File: src/rtl/btn_arb_pkg.sv
// Shared types and the round-robin selection helper for the button arbiter.
package btn_arb_pkg;

  typedef enum logic [0:0] {IDLE = 1'b0, OFFER = 1'b1} arb_state_t;

  localparam int N_REQ_DEF = 4;
  localparam int N_REQ_MAX = 16;

  // First set bit of pend searching ptr, ptr+1, ... and wrapping past n-1 to 0.
  function automatic int rr_pick(input logic [N_REQ_MAX-1:0] pend, input int ptr, input int n);
    int   idx;
    int   pick;
    logic found;
    pick  = ptr;
    found = 1'b0;
    for (int k = 0; k < N_REQ_MAX; k++) begin
      idx = ptr + k;
      if (idx >= n) idx = idx - n;
      if ((k < n) && !found && pend[idx[3:0]]) begin
        pick  = idx;
        found = 1'b1;
      end
    end
    return pick;
  endfunction

endpackage

File: src/rtl/rise_detect.sv
// One-cycle rising-edge pulse from a synchronised level. The history register
// resets high so a button held through reset release is not seen as a press.
module rise_detect (
  input  logic clk,
  input  logic reset,
  input  logic lvl,
  output logic rise
);

  logic prev;

  always_ff @(posedge clk or negedge reset) begin
    if (!reset) prev <= 1'b1;
    else        prev <= lvl;
  end

  assign rise = lvl & ~prev;

endmodule

File: src/rtl/btn_rr_arbiter.sv
// Turns button presses into pending requests and grants them one at a time,
// round-robin, to a shared consumer over a valid/ready handshake.
module btn_rr_arbiter
  import btn_arb_pkg::*;
#(
  parameter int N_REQ  = N_REQ_DEF,
  parameter int IDX_W  = $clog2(N_REQ),
  parameter int DROP_W = 8
) (
  input  logic              clk,
  input  logic              reset,
  input  logic [N_REQ-1:0]  btn_lvl,
  input  logic              cmd_ready,
  output logic              cmd_valid,
  output logic [IDX_W-1:0]  cmd_idx,
  output logic [N_REQ-1:0]  grant_onehot,
  output logic [N_REQ-1:0]  pending,
  output logic [DROP_W-1:0] drop_cnt,
  output logic              busy
);

  arb_state_t             state;
  logic [IDX_W-1:0]       ptr;
  logic [IDX_W-1:0]       pick_idx;
  logic [N_REQ_MAX-1:0]   pend_ext;
  logic [N_REQ-1:0]       rise;
  logic [N_REQ-1:0]       clr;
  logic [N_REQ-1:0]       drop;
  logic                   accept;

  // Adds the number of dropped channels, clamping at all-ones instead of wrapping.
  function automatic logic [DROP_W-1:0] sat_add(input logic [DROP_W-1:0] acc,
                                                input logic [N_REQ-1:0]  hits);
    logic [DROP_W+4:0] sum;
    sum = {5'd0, acc};
    for (int i = 0; i < N_REQ; i++) sum = sum + (DROP_W+5)'(hits[i]);
    if (sum > {5'd0, {DROP_W{1'b1}}}) return {DROP_W{1'b1}};
    return sum[DROP_W-1:0];
  endfunction

  for (genvar g = 0; g < N_REQ; g++) begin : g_rise
    rise_detect u_rise (
      .clk   (clk),
      .reset (reset),
      .lvl   (btn_lvl[g]),
      .rise  (rise[g])
    );
  end

  always_comb begin
    pend_ext             = '0;
    pend_ext[N_REQ-1:0]  = pending;
    pick_idx             = IDX_W'(rr_pick(pend_ext, int'(ptr), N_REQ));
  end

  // A press landing on the channel being accepted survives; otherwise a press
  // on an already-pending channel is lost and counted.
  assign accept = (state == OFFER) && cmd_ready;
  assign clr    = accept ? (N_REQ'(1) << cmd_idx) : '0;
  assign drop   = rise & pending & ~clr;

  always_ff @(posedge clk or negedge reset) begin
    if (!reset) begin
      state    <= IDLE;
      pending  <= '0;
      ptr      <= '0;
      cmd_idx  <= '0;
      drop_cnt <= '0;
    end else begin
      pending  <= (pending & ~clr) | rise;
      drop_cnt <= sat_add(drop_cnt, drop);
      case (state)
        IDLE: begin
          if (|pending) begin
            cmd_idx <= pick_idx;
            state   <= OFFER;
          end
        end
        OFFER: begin
          if (cmd_ready) begin
            ptr   <= (cmd_idx == IDX_W'(N_REQ-1)) ? '0 : cmd_idx + IDX_W'(1);
            state <= IDLE;
          end
        end
        default: state <= IDLE;
      endcase
    end
  end

  assign cmd_valid    = (state == OFFER);
  assign grant_onehot = cmd_valid ? (N_REQ'(1) << cmd_idx) : '0;
  assign busy         = (state != IDLE) || (|pending);

endmodule

File: config.mk
export PLATFORM = asap7
export DESIGN_NAME = btn_rr_arbiter
export DESIGN_NICKNAME = d
export VERILOG_FILES = /design/src/rtl/btn_arb_pkg.sv /design/src/rtl/rise_detect.sv /design/src/rtl/btn_rr_arbiter.sv
export SDC_FILE = /design/constraint.sdc
export NUM_CORES = 1
export LEC_CHECK = 0
export BUFFER_PORTS_ARGS = -buffer_cell BUFx2_ASAP7_75t_R
export CAP_MARGIN = 20
export CORE_ASPECT_RATIO = 1.4
export CORE_MARGIN = 0.75
export CORE_UTILIZATION = 35
export CORNER = BC
export CTS_CLUSTER_DIAMETER = 15
export DETAILED_ROUTE_END_ITERATION = 16
export GPL_ROUTABILITY_DRIVEN = 0
export PLACE_DENSITY = 0.59
export RECOVER_POWER = 100
export SYNTH_ARGS = -nofsm -noshare
export SYNTH_HDL_FRONTEND = slang
export SYNTH_SLANG_ARGS = --single-unit
File: constraint.sdc
# times in ps, capacitances in fF
create_clock -name clk -period 580 [get_ports clk]
set_clock_uncertainty 15 [all_clocks]
set_input_delay 29 -clock clk [delete_from_list [all_inputs] [get_ports clk]]
set_output_delay 29 -clock clk [all_outputs]
set_load 5 [all_outputs]
Word-level counts from Yosys, hierarchy flattened

Index checks and enable logic that the tools add are counted.

$add $sub $neg: 12
Multiply operators: 0
Divide/modulo/power cells: 0
$lt $le $gt $ge: 9
Equality and inequality tests: 1
Shifts and indexed selects: 1
Muxes and demuxes: 28
Bitwise gates (word level): 14
Reduce and logical (&&, ||, !) cells: 11

Operators with widths:

| kind                                                        | count |
|---|---|
| two-way mux 4 bit                                           | 6 |
| less-than comparator 4 x 5 -> 1 bit (second input constant) | 4 |
| binary-select mux 1 bit (select 4 bit)                      | 4 |
| two-way mux 8 bit                                           | 2 |
| adder 11 x 1 -> 12 bit                                      | 1 |
| bitwise AND 4 bit                                           | 3 |
| > comparator 12 x 8 -> 1 bit (second input constant)        | 1 |
| subtractor 3 x 3 -> 4 bit (second input constant)           | 3 |
| adder 10 x 1 -> 11 bit                                      | 1 |
| adder 9 x 1 -> 10 bit                                       | 1 |
| two-way mux 1 bit                                           | 10 |
| two-way mux 2 bit                                           | 5 |
| adder 8 x 1 -> 9 bit                                        | 1 |
| greater-or-equal comparator 3 bit (second input constant)   | 3 |
| adder 2 x 2 -> 3 bit (second input constant)                | 2 |
| inverter 1 bit                                              | 5 |
| bitwise AND 1 bit                                           | 4 |
| logical AND 1 bit                                           | 4 |
| inverter 4 bit                                              | 1 |
| bitwise OR 4 bit                                            | 1 |
| AND reduction 2 bit                                         | 2 |
| OR reduction 4 bit                                          | 1 |
| << shifter 1 x 2 -> 4 bit (first input constant)            | 1 |
| subtractor 2 x 3 -> 4 bit (second input constant)           | 1 |
| other kinds (7)                                             | 9 |

Bits in registers: 21
Latch bits: 0
Memory bits (writable): 0
ROM bits: 0
Output and inout bits: 20
Memories kept: 0

Longest topological paths before layout

Gate-level depths: netlist (run 1).

Depth in word-level cells: 14
Depth in mapped cells: 13

Modules after synthesis

A second synthesis (run 1) with hierarchy kept.

Cells, all modules: 127
Area total of the unflattened synthesis: 17.350 um^2

Modules (own cells, without submodules):

| module         | instances | cells each | area an instance (um^2) | sequential area each (um^2) |
|---|---|---|---|---|
| btn_rr_arbiter | 1         | 115        | 15.076                  | 6.444 |
| rise_detect    | 4         | 3          | 0.569                   | 0.379 |

Least setup slack after synthesis (run 1)

Ideal clock, no wire load.

Kind: register -> register
From: reg cmd_idx[0]
To: reg drop_cnt[1]
Arrival time: 333.2 ps
Required time: 550.4 ps
Slack: 217.1 ps
Cell stages (with the launch flop): 14
Period minus slack after synthesis: 362.9 ps
Cells stage by stage: DFFASRHQNx1 -> BUFx2 -> INVx1 -> AND3x1 -> AOI21x1 -> NAND3x1 -> FAx1 -> INVx1 -> FAx1 -> INVx2 -> MAJx2 -> OR5x1 -> NOR3x1 -> OR2x2

Longest elaborated chain between the ends: 11

Ends and longest elaborated chain:

| what                         | RTL line             | source |
|---|---|---|
| from (decl)                  | btn_rr_arbiter.sv:15 | `output logic [IDX_W-1:0] cmd_idx,` |
| from (signal assigned)       | btn_rr_arbiter.sv:75 | `cmd_idx <= pick_idx;` |
| << shifter 1 x 2 -> 4 bit *  | btn_rr_arbiter.sv:59 | `assign clr = accept ? (N_REQ'(1) << cmd_idx) : '0;` |
| two-way mux 4 bit *          | btn_rr_arbiter.sv:59 |  |
| inverter 4 bit *             | btn_rr_arbiter.sv:60 | `assign drop = rise & pending & ~clr;` |
| bitwise AND 4 bit *          | btn_rr_arbiter.sv:60 |  |
| adder 8 x 1 -> 9 bit         | btn_rr_arbiter.sv:36 | `for (int i = 0; i < N_REQ; i++) sum = sum + (DROP_W+5)'(hits[i]);` |
| adder 9 x 1 -> 10 bit        | btn_rr_arbiter.sv:36 |  |
| adder 10 x 1 -> 11 bit       | btn_rr_arbiter.sv:36 |  |
| adder 11 x 1 -> 12 bit *     | btn_rr_arbiter.sv:36 |  |
| > comparator 12 x 8 -> 1 bit | btn_rr_arbiter.sv:37 | `if (sum > {5'd0, {DROP_W{1'b1}}}) return {DROP_W{1'b1}};` |
| two-way mux 1 bit            | btn_rr_arbiter.sv:37 |  |
| two-way mux 8 bit *          | btn_rr_arbiter.sv:38 | `return sum[DROP_W-1:0];` |
| to (signal assigned)         | btn_rr_arbiter.sv:71 | `drop_cnt <= sat_add(drop_cnt, drop);` |
| to (decl)                    | btn_rr_arbiter.sv:18 | `output logic [DROP_W-1:0] drop_cnt,` |

Mark *: on every way between the ends. The rest lies on a longest branch, timed or not.
A chain may end at the register's enable or synchronous reset.

Worst setup path after layout (run 1)

From: reg state (netlist: cmd_valid)
To: reg drop_cnt[1]

Longest elaborated chain between the ends: 11

Ends and longest elaborated chain:

| what                         | RTL line             | source |
|---|---|---|
| from (decl)                  | btn_rr_arbiter.sv:22 | `arb_state_t state;` |
| from (signal assigned)       | btn_rr_arbiter.sv:64 | `state <= IDLE;` |
| from (signal assigned)       | btn_rr_arbiter.sv:76 | `state <= OFFER;` |
| from (signal assigned)       | btn_rr_arbiter.sv:82 | `state <= IDLE;` |
| logical AND 1 bit *          | btn_rr_arbiter.sv:58 | `assign accept = (state == OFFER) && cmd_ready;` |
| two-way mux 4 bit *          | btn_rr_arbiter.sv:59 |  |
| inverter 4 bit *             | btn_rr_arbiter.sv:60 |  |
| bitwise AND 4 bit *          | btn_rr_arbiter.sv:60 |  |
| adder 8 x 1 -> 9 bit         | btn_rr_arbiter.sv:36 |  |
| adder 9 x 1 -> 10 bit        | btn_rr_arbiter.sv:36 |  |
| adder 10 x 1 -> 11 bit       | btn_rr_arbiter.sv:36 |  |
| adder 11 x 1 -> 12 bit *     | btn_rr_arbiter.sv:36 |  |
| > comparator 12 x 8 -> 1 bit | btn_rr_arbiter.sv:37 |  |
| two-way mux 1 bit            | btn_rr_arbiter.sv:37 |  |
| two-way mux 8 bit *          | btn_rr_arbiter.sv:38 |  |

Marks and branches as above.

==> impl_metrics.tcl, run 1 <==
set metrics [dict create \
    rr_startpoint "cmd_valid" \
    wl_m4_um 21 \
    min_path_type "primary input to flip-flop" \
    outcome "complete, no violations" \
    r2r_slack_ps 204 \
    startpoint "cmd_valid" \
    period_share 0.649 \
    setup_tns_ps 0 \
    yosysMostFrequentCell "DFFASRHQNx1" \
    busiest_layer "M3" \
    initialDrtViolationCount 11 \
    path_cells "INVx1 > AND3x1 > AOI21x1 > NAND3x1 > FAx1 > INVx1 > FAx1 > INVx2 > MAJx2 > OR5x1 > NOR3x1 > OR2x2" \
    cts_max_path_buffers 2 \
    die_h_um 9.83 \
    insertion_delay_ps 35 \
    ys.warnings.count 1 \
    cts_sinks 21 \
    syn2layout_area_growth_pct 32.0 \
    tightestPinTransition_ps 56.4 \
    min_to "g_rise[0].u_rise.prev" \
    cts_resized 0 \
    ys_types 27 \
    cp-end-kind "flip-flop" \
    initial_core_util 0.361 \
    synth.cells.most_frequent "21 x DFFASRHQNx1, 18 x INVx1, 13 x NAND2x1, 11 x AO21x1, 8 x OR3x1" \
    ctsRootBufferMaster "BUFx2" \
    worstSetupPathType "flip-flop to flip-flop" \
    p_leak_uw 0.0118 \
    grtUsagem2 0.124 \
    synthCells 124 \
    cts.clk_slew.worst_paths_ps 25 \
    core_um2 48.1 \
    worstReg2RegEnd "drop_cnt[1]" \
    n_antenna_cell 0 \
    gr-total-overflow 0 \
    yosys-top-cells-area "DFFASRHQNx1 46%, NAND2x1 6.5%, AO21x1 5.5%, INVx1 4.5%, OR3x1 4.0%" \
    io_pins 27 \
    max_slew_margin 0.824 \
    synth_area_leader_cell "DFFASRHQNx1" \
    p_per_area_mw_per_mm2 13000 \
    synth_top_area_frac 0.458 \
    cts_tree "done" \
    die_area_um2 73.3 \
    drv_cap 0 \
    worstHoldStart "btn_lvl[0]" \
    crit_slowest_cell "DFFASRHQNx1" \
    critPathMaxStageDelay_ps 57 \
    worstSetupStartpointType "flip-flop" \
    syn_avg_cell_area_um2 0.140 \
    htreeDepth 1 \
    fmax_ghz 2.66 \
    synth_seq_cells 21 \
    synth_async_sr_flop_share 1.00 \
    critPathMaxFanout 8 \
    vias_per_cell 5.28 \
    grt_max_degree 18 \
    hold_viol_final 0 \
    drtAntennaViolNets 0 \
    route.detailed.drc 0 \
    num_vias 1283 \
    layout_min_cycle_time_ps 376 \
    port_buffers 26 \
    power_uw 297 \
    dp_hpwl_um 268 \
    rr_worst_depth 12 \
    ys_seq_area_frac 0.458 \
    wl_m2_um 119 \
    wire_per_inst_um 1.42 \
    row_count 30 \
    die_width_um 7.45 \
    grt_pass1_wl_um 599 \
    wirelength_um 344 \
    drive_gt1_frac 0.333 \
    layout.nets 193 \
    grt_pass1_vias 1367 \
    syn_area_um2 17.4 \
    slew_viol_final 0 \
    ir_worst_vdd_mv 1.80 \
    finalSetupViolations 0 \
    critPathArrivalTime_ps 385 \
    numCtsBuffers 3 \
    synthFlopType "DFFASRHQNx1" \
    drt_first_pass_iters 3 \
    m4_usage 0.0173 \
    worstHoldPathCells 3 \
    grt_util_m3 0.144 \
    grt_usage 0.0628 \
    rsz0062_at_grt "false" \
    critPathRequiredTime_ps 588 \
    wl_m3_um 198 \
]
==> layout by cell type, fill, tap and decap left out, types with 2 or more instances in the layout <==
master / count
INVx1: 21
OA21x2: 5
FAx1: 2
AO21x1: 11
OR3x1: 8
NAND2x1: 13
AND3x1: 5
NAND3x1: 4
AND4x1: 3
TIEHIx1: 21
DFFASRHQNx1: 21
OAI21x1: 3
BUFx2: 42
AND2x2: 4
XNOR2x2: 2
AOI21x1: 3
OR4x1: 3
OR2x2: 3
==> per-stage QoR <==
stage                     worst slack (ps)  area [µm²]  instances  hold slack (ps)   util
after global placement                 218        21.6        226             16.9  0.448
after global routing                   189        22.9        243            0.480  0.476
after CTS                              207        22.9        242             1.11  0.476
after floorplan                        217        18.2        144            -11.8      -
after detailed placement               211        21.6        226             17.2  0.448
final                                  204        22.9        243             1.64  0.476
==> per-layer routing <==
layer	part of all wire	vias up
M4	0.061	11
M3	0.58	62
M2	0.35	710
M1	-	500
M7	0	-
M5	0.012	0
M6	0	0
==> worst max path at each step <==
stage,endpoint,slack (ps),cells past startpoint
6_report,drop_cnt[1],204,12
2_1_floorplan,drop_cnt[1],217,13
3_5_place_dp,drop_cnt[1],211,12
3_3_place_gp,drop_cnt[1],218,12
4_1_cts,drop_cnt[1],207,12
5_1_grt,drop_cnt[1],189,12
==> sequential cells by signal (all words and copies together) (netlist names) <==
register            flops
cmd_valid               1
g_rise.u_rise.prev      4
drop_cnt                8
ptr                     2
pending                 4
cmd_idx                 2
==> power breakdown <==
group	internal, µW	switching [µW]	leakage, µW
registers	75.6	28.9	0.00260
clock network	18.7	17.0	0.000359
logic	72.8	84.4	0.00885
==> cell type report <==
type,count,area [µm²]
Tap cell,60,1.75
Tie cell,21,0.919
Sequential cell,21,7.96
Inverter,22,0.977
Timing Repair Buffer,39,2.84
Multi-Input combinational cell,76,8.02
Clock buffer,4,0.452
Fill cell,266,25.2
==> critical path, delay by kind of cell, from the launching register on <==
kind	cells	cell delay, ps
AO/OA/AOI/OAI	1	12
adder cells (fa/ha/maj)	3	85
buffers and inverters	3	56
flip-flops	1	57
AND/OR/NAND/NOR	5	137
==> repair_timing <==
item,CTS,global route
setup buffers,0,0
endpoints found under the setup margin,0,0
hold buffers,12,1
endpoints found under the hold margin,29,1
==> cells by family (layout without fill, tap and decap cells) <==
family / after synthesis / count (layout) / share of synthesized area
other cells: 1 / 21 / 0.00252
simple gates: 45 / 45 / 0.254
compound gates: 25 / 25 / 0.149
xor+xnor: 3 / 3 / 0.0277
flops: 21 / 21 / 0.458
buf+inv: 26 / 65 / 0.0772
fa+ha+maj: 3 / 3 / 0.0311
Note: power is estimated with default switching activity, not from simulation.
==> inputs of run 2 (changes only) <==
--- a/config.mk
+++ b/config.mk
@@ -5,6 +5,7 @@
 export SDC_FILE = /design/constraint.sdc
 export NUM_CORES = 1
 export LEC_CHECK = 0
+export ABC_AREA = 1
 export BUFFER_PORTS_ARGS = -buffer_cell BUFx2_ASAP7_75t_R
 export CAP_MARGIN = 20
 export CORE_ASPECT_RATIO = 1.4
@@ -14,7 +15,7 @@
 export CTS_CLUSTER_DIAMETER = 15
 export DETAILED_ROUTE_END_ITERATION = 16
 export GPL_ROUTABILITY_DRIVEN = 0
-export PLACE_DENSITY = 0.59
+export PLACE_DENSITY = 0.6
 export RECOVER_POWER = 100
 export SYNTH_ARGS = -nofsm -noshare
 export SYNTH_HDL_FRONTEND = slang
==> constraint.sdc (replaced) <==
# times in ps, capacitances in fF
create_clock -name clk -period 300 [get_ports clk]
set_clock_uncertainty 15 [all_clocks]
set_input_delay 15 -clock clk [delete_from_list [all_inputs] [get_ports clk]]
set_output_delay 15 -clock clk [all_outputs]
set_load 5 [all_outputs]
==> impl_metrics.tcl, run 2 <==
set metrics [dict create \
    initialDrtViolationCount 11 \
    min_path_type "primary input to flip-flop" \
    die_width_um 8.31 \
    p_per_area_mw_per_mm2 26600 \
    layout_setup_ws_ps -41.4 \
    cp-end-kind "flip-flop" \
    synth_area_leader_cell "DFFASRHQNx1" \
    wirelength_um 403 \
    ys_seq_area_frac 0.351 \
    grt_pass1_wl_um 726 \
    worstSetupPathType "flip-flop to flip-flop" \
    top_regs "drop_cnt: 8 flops, g_rise.u_rise.prev: 4 flops, pending: 4 flops" \
    syn_avg_cell_area_um2 0.134 \
    n_antenna_cell 0 \
    layout.nets 270 \
    grt_usage 0.0618 \
    yosysMostFrequentCell "INVx1" \
    synth.cells.most_frequent "29 x INVx1, 21 x DFFASRHQNx1, 20 x NOR2x1, 17 x NAND2x1, 15 x OAI21x1" \
    vias_per_cell 4.88 \
    mostFrequentLayoutCells "56 x BUFx2, 29 x INVx1, 21 x DFFASRHQNx1, 21 x TIEHIx1, 19 x NOR2x1" \
    drtAntennaViolNets 0 \
    max_slew_margin 0.773 \
    io_pins 27 \
    fmax_ghz 2.93 \
    die_area_um2 91.6 \
    insertion_delay_ps 35 \
    setup_tns_ps -305 \
    tightestPinTransition_ps 72.5 \
    initial_core_util 0.356 \
    critPathArrivalTime_ps 357 \
    syn2layout_area_growth_pct 37.9 \
    route.detailed.drc 0 \
    core_um2 63.8 \
    num_vias 1611 \
    power.internal_uw 434 \
    wire_per_inst_um 1.22 \
    wl_m2_um 134 \
    grt_max_degree 22 \
    finalSetupViolations 8 \
    largest_reg_flops 8 \
    fill_cells 360 \
    synth_async_sr_flop_share 1.00 \
    critPathRequiredTime_ps 315 \
    yosys-top-cells-area "DFFASRHQNx1 35%, NOR2x1 7.7%, OAI21x1 7.7%, XOR2x2 7.1%, NAND2x1 6.6%" \
    r2r_slack_ps -41 \
    p_switching_uw 400 \
    layout_min_cycle_time_ps 341 \
    cts_tree "done" \
    worstSetupStartpointType "flip-flop" \
    synth_seq_cells 21 \
    combinationalPowerShare 0.681 \
    ctsRootBufferMaster "BUFx2" \
    synthFlopType "DFFASRHQNx1" \
    cts_max_path_buffers 2 \
    rsz0062_at_grt "true" \
    swShare 0.480 \
    hold_viol_final 0 \
    ys.warnings.count 1 \
    p_clk_frac 0.082 \
    largest-register "drop_cnt" \
    row_count 35 \
    drv_cap 0 \
    ys_types 28 \
    dp_hpwl_um 332 \
    cts_sinks 21 \
    drt_first_pass_iters 2 \
    p_leak_uw 0.0171 \
    outcome "finished, violations left" \
    ir_worst_vdd_mv 4.14 \
    grt_pass1_vias 1753 \
    power_uw 834 \
    period_share 1.14 \
    htreeDepth 1 \
    wl_m4_um 19 \
    drive_gt1_frac 0.396 \
    syn_area_um2 22.7 \
    numCtsBuffers 3 \
    dp_worst_setup_slack_ps -40.1 \
    seqPwrFrac 0.237 \
    synth_top_area_frac 0.351 \
    wl_m3_um 237 \
    violations "negative setup slack" \
    port_buffers 26 \
    cts.clk_slew.worst_paths_ps 27 \
    slew_viol_final 0 \
    final_common_cell "BUFx2" \
    synthCells 170 \
    gr-total-overflow 0 \
    critPathMaxFanout 7 \
    die_h_um 11.0 \
]
run 2: changes by cell type after synthesis, moves of 5 or more:
| cell | before | now |
|---|---|---|
| XOR2x2 | 1 | 10 |
| OAI21x1 | 3 | 15 |
| INVx1 | 18 | 29 |
| OR3x1 | 8 | 0 |
| NOR2x1 | 0 | 20 |
| OA21x2 | 5 | 0 |
run 2: worst max-delay path, stage by stage (launching register included):
cell and delay (ps):
DFFASRHQNx1 49, BUFx3 18, NOR2x2 9, AND3x1 15
OR4x1 30, FAx1 51, INVx1 13, FAx1 18
INVx1 11, NOR2x1 11, AND2x2 20, NAND2x2 11
NOR2x2 11, NAND2x2 11, INVx2 7, AOI21x1 10
BUFx6f 17, OAI21x1 8
run 2: cell families after synthesis:
group | Yosys count | share of synthesized area
simple gates | 60 | 0.272
other cells | 1 | 0.00193
xor+xnor | 14 | 0.0996
buf+inv | 38 | 0.0912
fa+ha+maj | 2 | 0.0180
flops | 21 | 0.351
compound gates | 34 | 0.167
run 2: cell type report:
class | instances | area (µm²) | share of cell area
multi-input cells | 110 | 12.8 | 0.409
flip-flops and latches | 21 | 7.96 | 0.254
repair buffers | 70 | 5.41 | 0.173
well taps | 70 | 2.04 | 0.0652
inverters | 34 | 1.72 | 0.0550
tie cells | 21 | 0.919 | 0.0293
clock buffers | 4 | 0.452 | 0.0144
run 2: routing by layer:
metal / global-route usage / share of wire
M7: 0 / 0
M2: 0.116 / 0.33
M6: 0 / 0
M3: 0.148 / 0.59
M4: 0.0119 / 0.047
M5: 0.0200 / 0.030
run 2: worst paths after layout:
| kind | to | depth (start not counted) | from |
|---|---|---|---|
| max | drop_cnt[3] | 17 | cmd_valid |
| min | g_rise[3].u_rise.prev | 4 | btn_lvl[3] |
| max reg2reg | drop_cnt[3] | 17 | cmd_valid |
| min reg2reg | pending[2] | 2 | g_rise[2].u_rise.prev |
| max in group asynchronous | g_rise[2].u_rise.prev | 4 | reset |
| min in group asynchronous | cmd_idx[0] | 4 | reset |
run 2: what timing repair did:
| action | 4_1_cts | 5_1_grt |
|---|---|---|
| resized for setup | 1 | 0 |
| setup endpoints to repair | 8 | 8 |
| pin swaps | 3 | 2 |
| setup buffers | 3 | 1 |
| endpoints found under the hold margin | 30 | 0 |
| hold buffers | 19 | 0 |
run 2: power groups by stage:
stage	clock (µW)	sequential, µW	combinational [µW]
3_3_place_gp	0	202	565
6_report	68.4	197	568
2_1_floorplan	0	194	460
4_1_cts	70.5	198	576
3_5_place_dp	0	201	567
5_1_grt	73.0	201	596
run 2: metrics by stage:
stage | hold WS (ps) | utilization | std cells | area (µm²)
after CTS | 0.152 | 0.491 | 329 | 31.3
after floorplan | -25.8 | - | 190 | 23.7
after global placement | 2.25 | 0.457 | 303 | 29.1
final | 1.46 | 0.491 | 330 | 31.3
after detailed placement | 2.20 | 0.457 | 303 | 29.1
after global routing | 0.420 | 0.491 | 330 | 31.3
==> inputs of run 3 (changes only) <==
--- a/config.mk
+++ b/config.mk
@@ -10,12 +10,12 @@
 export CAP_MARGIN = 20
 export CORE_ASPECT_RATIO = 1.4
 export CORE_MARGIN = 0.75
-export CORE_UTILIZATION = 35
+export CORE_UTILIZATION = 52
 export CORNER = BC
 export CTS_CLUSTER_DIAMETER = 15
 export DETAILED_ROUTE_END_ITERATION = 16
 export GPL_ROUTABILITY_DRIVEN = 0
-export PLACE_DENSITY = 0.6
+export PLACE_DENSITY = 0.81
 export RECOVER_POWER = 100
 export SYNTH_ARGS = -nofsm -noshare
 export SYNTH_HDL_FRONTEND = slang
==> impl_metrics.tcl, run 3 (synthesis results as in run 2) <==
set metrics [dict create \
    outcome "finished, violations left" \
    violations "negative setup slack" \
    regArea_um2 7.96 \
    whs_ps 1.53 \
    grt_pass1_wl_um 722 \
    critPathArrivalTime_ps 351 \
    worstSetupStartpointType "flip-flop" \
    wl_m2_um 142 \
    gr-total-overflow 0 \
    die_h_um 9.32 \
    fin_util 0.731 \
    wirelength_um 414 \
    finalSetupViolations 8 \
    worstSetupPathType "flip-flop to flip-flop" \
    p_per_area_mw_per_mm2 27100 \
    die_area_um2 66.0 \
    largest-register "drop_cnt" \
    cts_tree "done" \
    htreeDepth 1 \
    min_path_type "primary input to flip-flop" \
    layout.nets 270 \
    dp_hpwl_um 325 \
    vias_per_cell 5.27 \
    rr_worst_depth 17 \
    mostFrequentLayoutCells "51 x BUFx2, 27 x INVx1, 23 x BUFx3" \
    num_vias 1665 \
    cts.clk_slew.worst_paths_ps 26 \
    cts_sinks 21 \
    wl_m4_um 26 \
    largest_reg_flops 8 \
    rr_startpoint "cmd_valid" \
    die_width_um 7.08 \
    cp-end-kind "flip-flop" \
    ir_worst_vdd_mv 14.9 \
    drive_gt1_frac 0.400 \
    route.detailed.drc 0 \
    initial_core_util 0.540 \
    grt_pass1_vias 1731 \
    layout_min_cycle_time_ps 345 \
    period_share 1.15 \
    grt_usage 0.0843 \
    worstReg2RegEnd "drop_cnt[2]" \
    syn2layout_area_growth_pct 35.4 \
    r2r_slack_ps -45 \
    tightestPinTransition_ps 70.8 \
    initialDrtViolationCount 8 \
    port_buffers 26 \
    drtAntennaViolNets 0 \
    rsz0062_at_grt "true" \
    fill_cells 215 \
    wl_m3_um 229 \
    io_pins 27 \
    layout_setup_ws_ps -45.2 \
    ctsRootBufferMaster "BUFx2" \
    wire_per_inst_um 1.31 \
    hold_viol_final 0 \
    core_um2 42.0 \
    startpoint "cmd_valid" \
    drt_first_pass_iters 2 \
    grt_max_degree 22 \
    p_leak_uw 0.0169 \
    cts_max_path_buffers 2 \
    numCtsBuffers 3 \
    n_antenna_cell 0 \
    critPathMaxFanout 7 \
    multi_input_area_um2 12.7 \
    critPathRequiredTime_ps 306 \
    insertion_delay_ps 35 \
    crit_end "drop_cnt[2]" \
    fmax_ghz 2.90 \
    slew_viol_final 0 \
    top_regs "drop_cnt: 8 flops, g_rise.u_rise.prev: 4 flops, pending: 4 flops" \
    drv_cap 0 \
    row_count 28 \
    max_slew_margin 0.779 \
    final_common_cell "BUFx2" \
]
==> run 3: cell types whose count changed in the layout (fill, tap and decap cells not counted) <==
cell / change
BUFx12: -1
BUFx2: -5
BUFx3: +7
BUFx6f: -1
INVx1: -2
INVx2: +2
NOR2x1: +1
NOR2x2: -1
==> run 3: worst min-delay path by stage <==
stage / start / endpoint / slack, ps / cells after the start
after floorplan: reset / g_rise[0].u_rise.prev / -26 / 0
after global placement: btn_lvl[1] / g_rise[1].u_rise.prev / 2 / 1
after detailed placement: btn_lvl[1] / g_rise[1].u_rise.prev / 2 / 1
after CTS: btn_lvl[0] / g_rise[0].u_rise.prev / 1 / 4
after global routing: btn_lvl[0] / g_rise[0].u_rise.prev / 1 / 4
final: btn_lvl[0] / g_rise[0].u_rise.prev / 2 / 4
==> run 3: through the flow <==
step | cells | instance area, µm² | setup TNS (ps) | total power [µW] | worst slack [ps]
3_3_place_gp | 291 | 28.9 | -232 | 775 | -32.3
6_report | 316 | 30.7 | -327 | 832 | -45.2
4_1_cts | 315 | 30.7 | -327 | 832 | -44.4
3_5_place_dp | 291 | 28.9 | -291 | 779 | -39.9
5_1_grt | 316 | 30.7 | -426 | 865 | -58.7
2_1_floorplan | 190 | 23.7 | -409 | 654 | -53.9
==> run 3: final cells by class <==
type	instances	area share
multi-input cells	110	0.415
flip-flops and latches	21	0.259
repair buffers	70	0.177
inverters	34	0.0569
well taps	56	0.0531
tie cells	21	0.0299
clock buffers	4	0.00949
==> run 3: worst max-delay path, stage by stage (launching register included) <==
cell         delay [ps]
DFFASRHQNx1          54
INVx2                11
AND3x4               21
AO21x1               15
INVx2                 7
NAND3x1              11
FAx1                 48
INVx1                12
FAx1                 21
INVx1                11
NOR2x1               10
AND2x2               19
NAND2x2               9
NOR2x2               10
NAND2x2               8
INVx2                 8
AOI21x1              22
OAI21x1              16
==> run 3: routing by layer <==
| layer | vias up | GRT usage | share of wire |
|---|---|---|---|
| M2 | 895 | 0.168 | 0.34 |
| M7 | - | 0 | 0 |
| M6 | 0 | 0 | 0 |
| M5 | 0 | 0.0281 | 0.036 |
| M3 | 72 | 0.190 | 0.55 |
| M4 | 19 | 0.0185 | 0.063 |
| M1 | 679 | - | - |
==> run 3: what timing repair did <==
action | in CTS | in global routing
setup buffers | 1 | 1
hold buffers | 19 | 0
endpoints found under the setup margin | 8 | 8
resized for setup | 0 | 1
pin swaps | 0 | 1
hold endpoints to repair | 30 | 0
==> run 3: power breakdown <==
group / total [µW] / internal, µW / switching, µW / leakage, µW
Clock: 48.6 / 17.9 / 30.7 / 0.000174
Combinational: 579 / 256 / 323 / 0.0142
Sequential: 204 / 152 / 52.1 / 0.00252
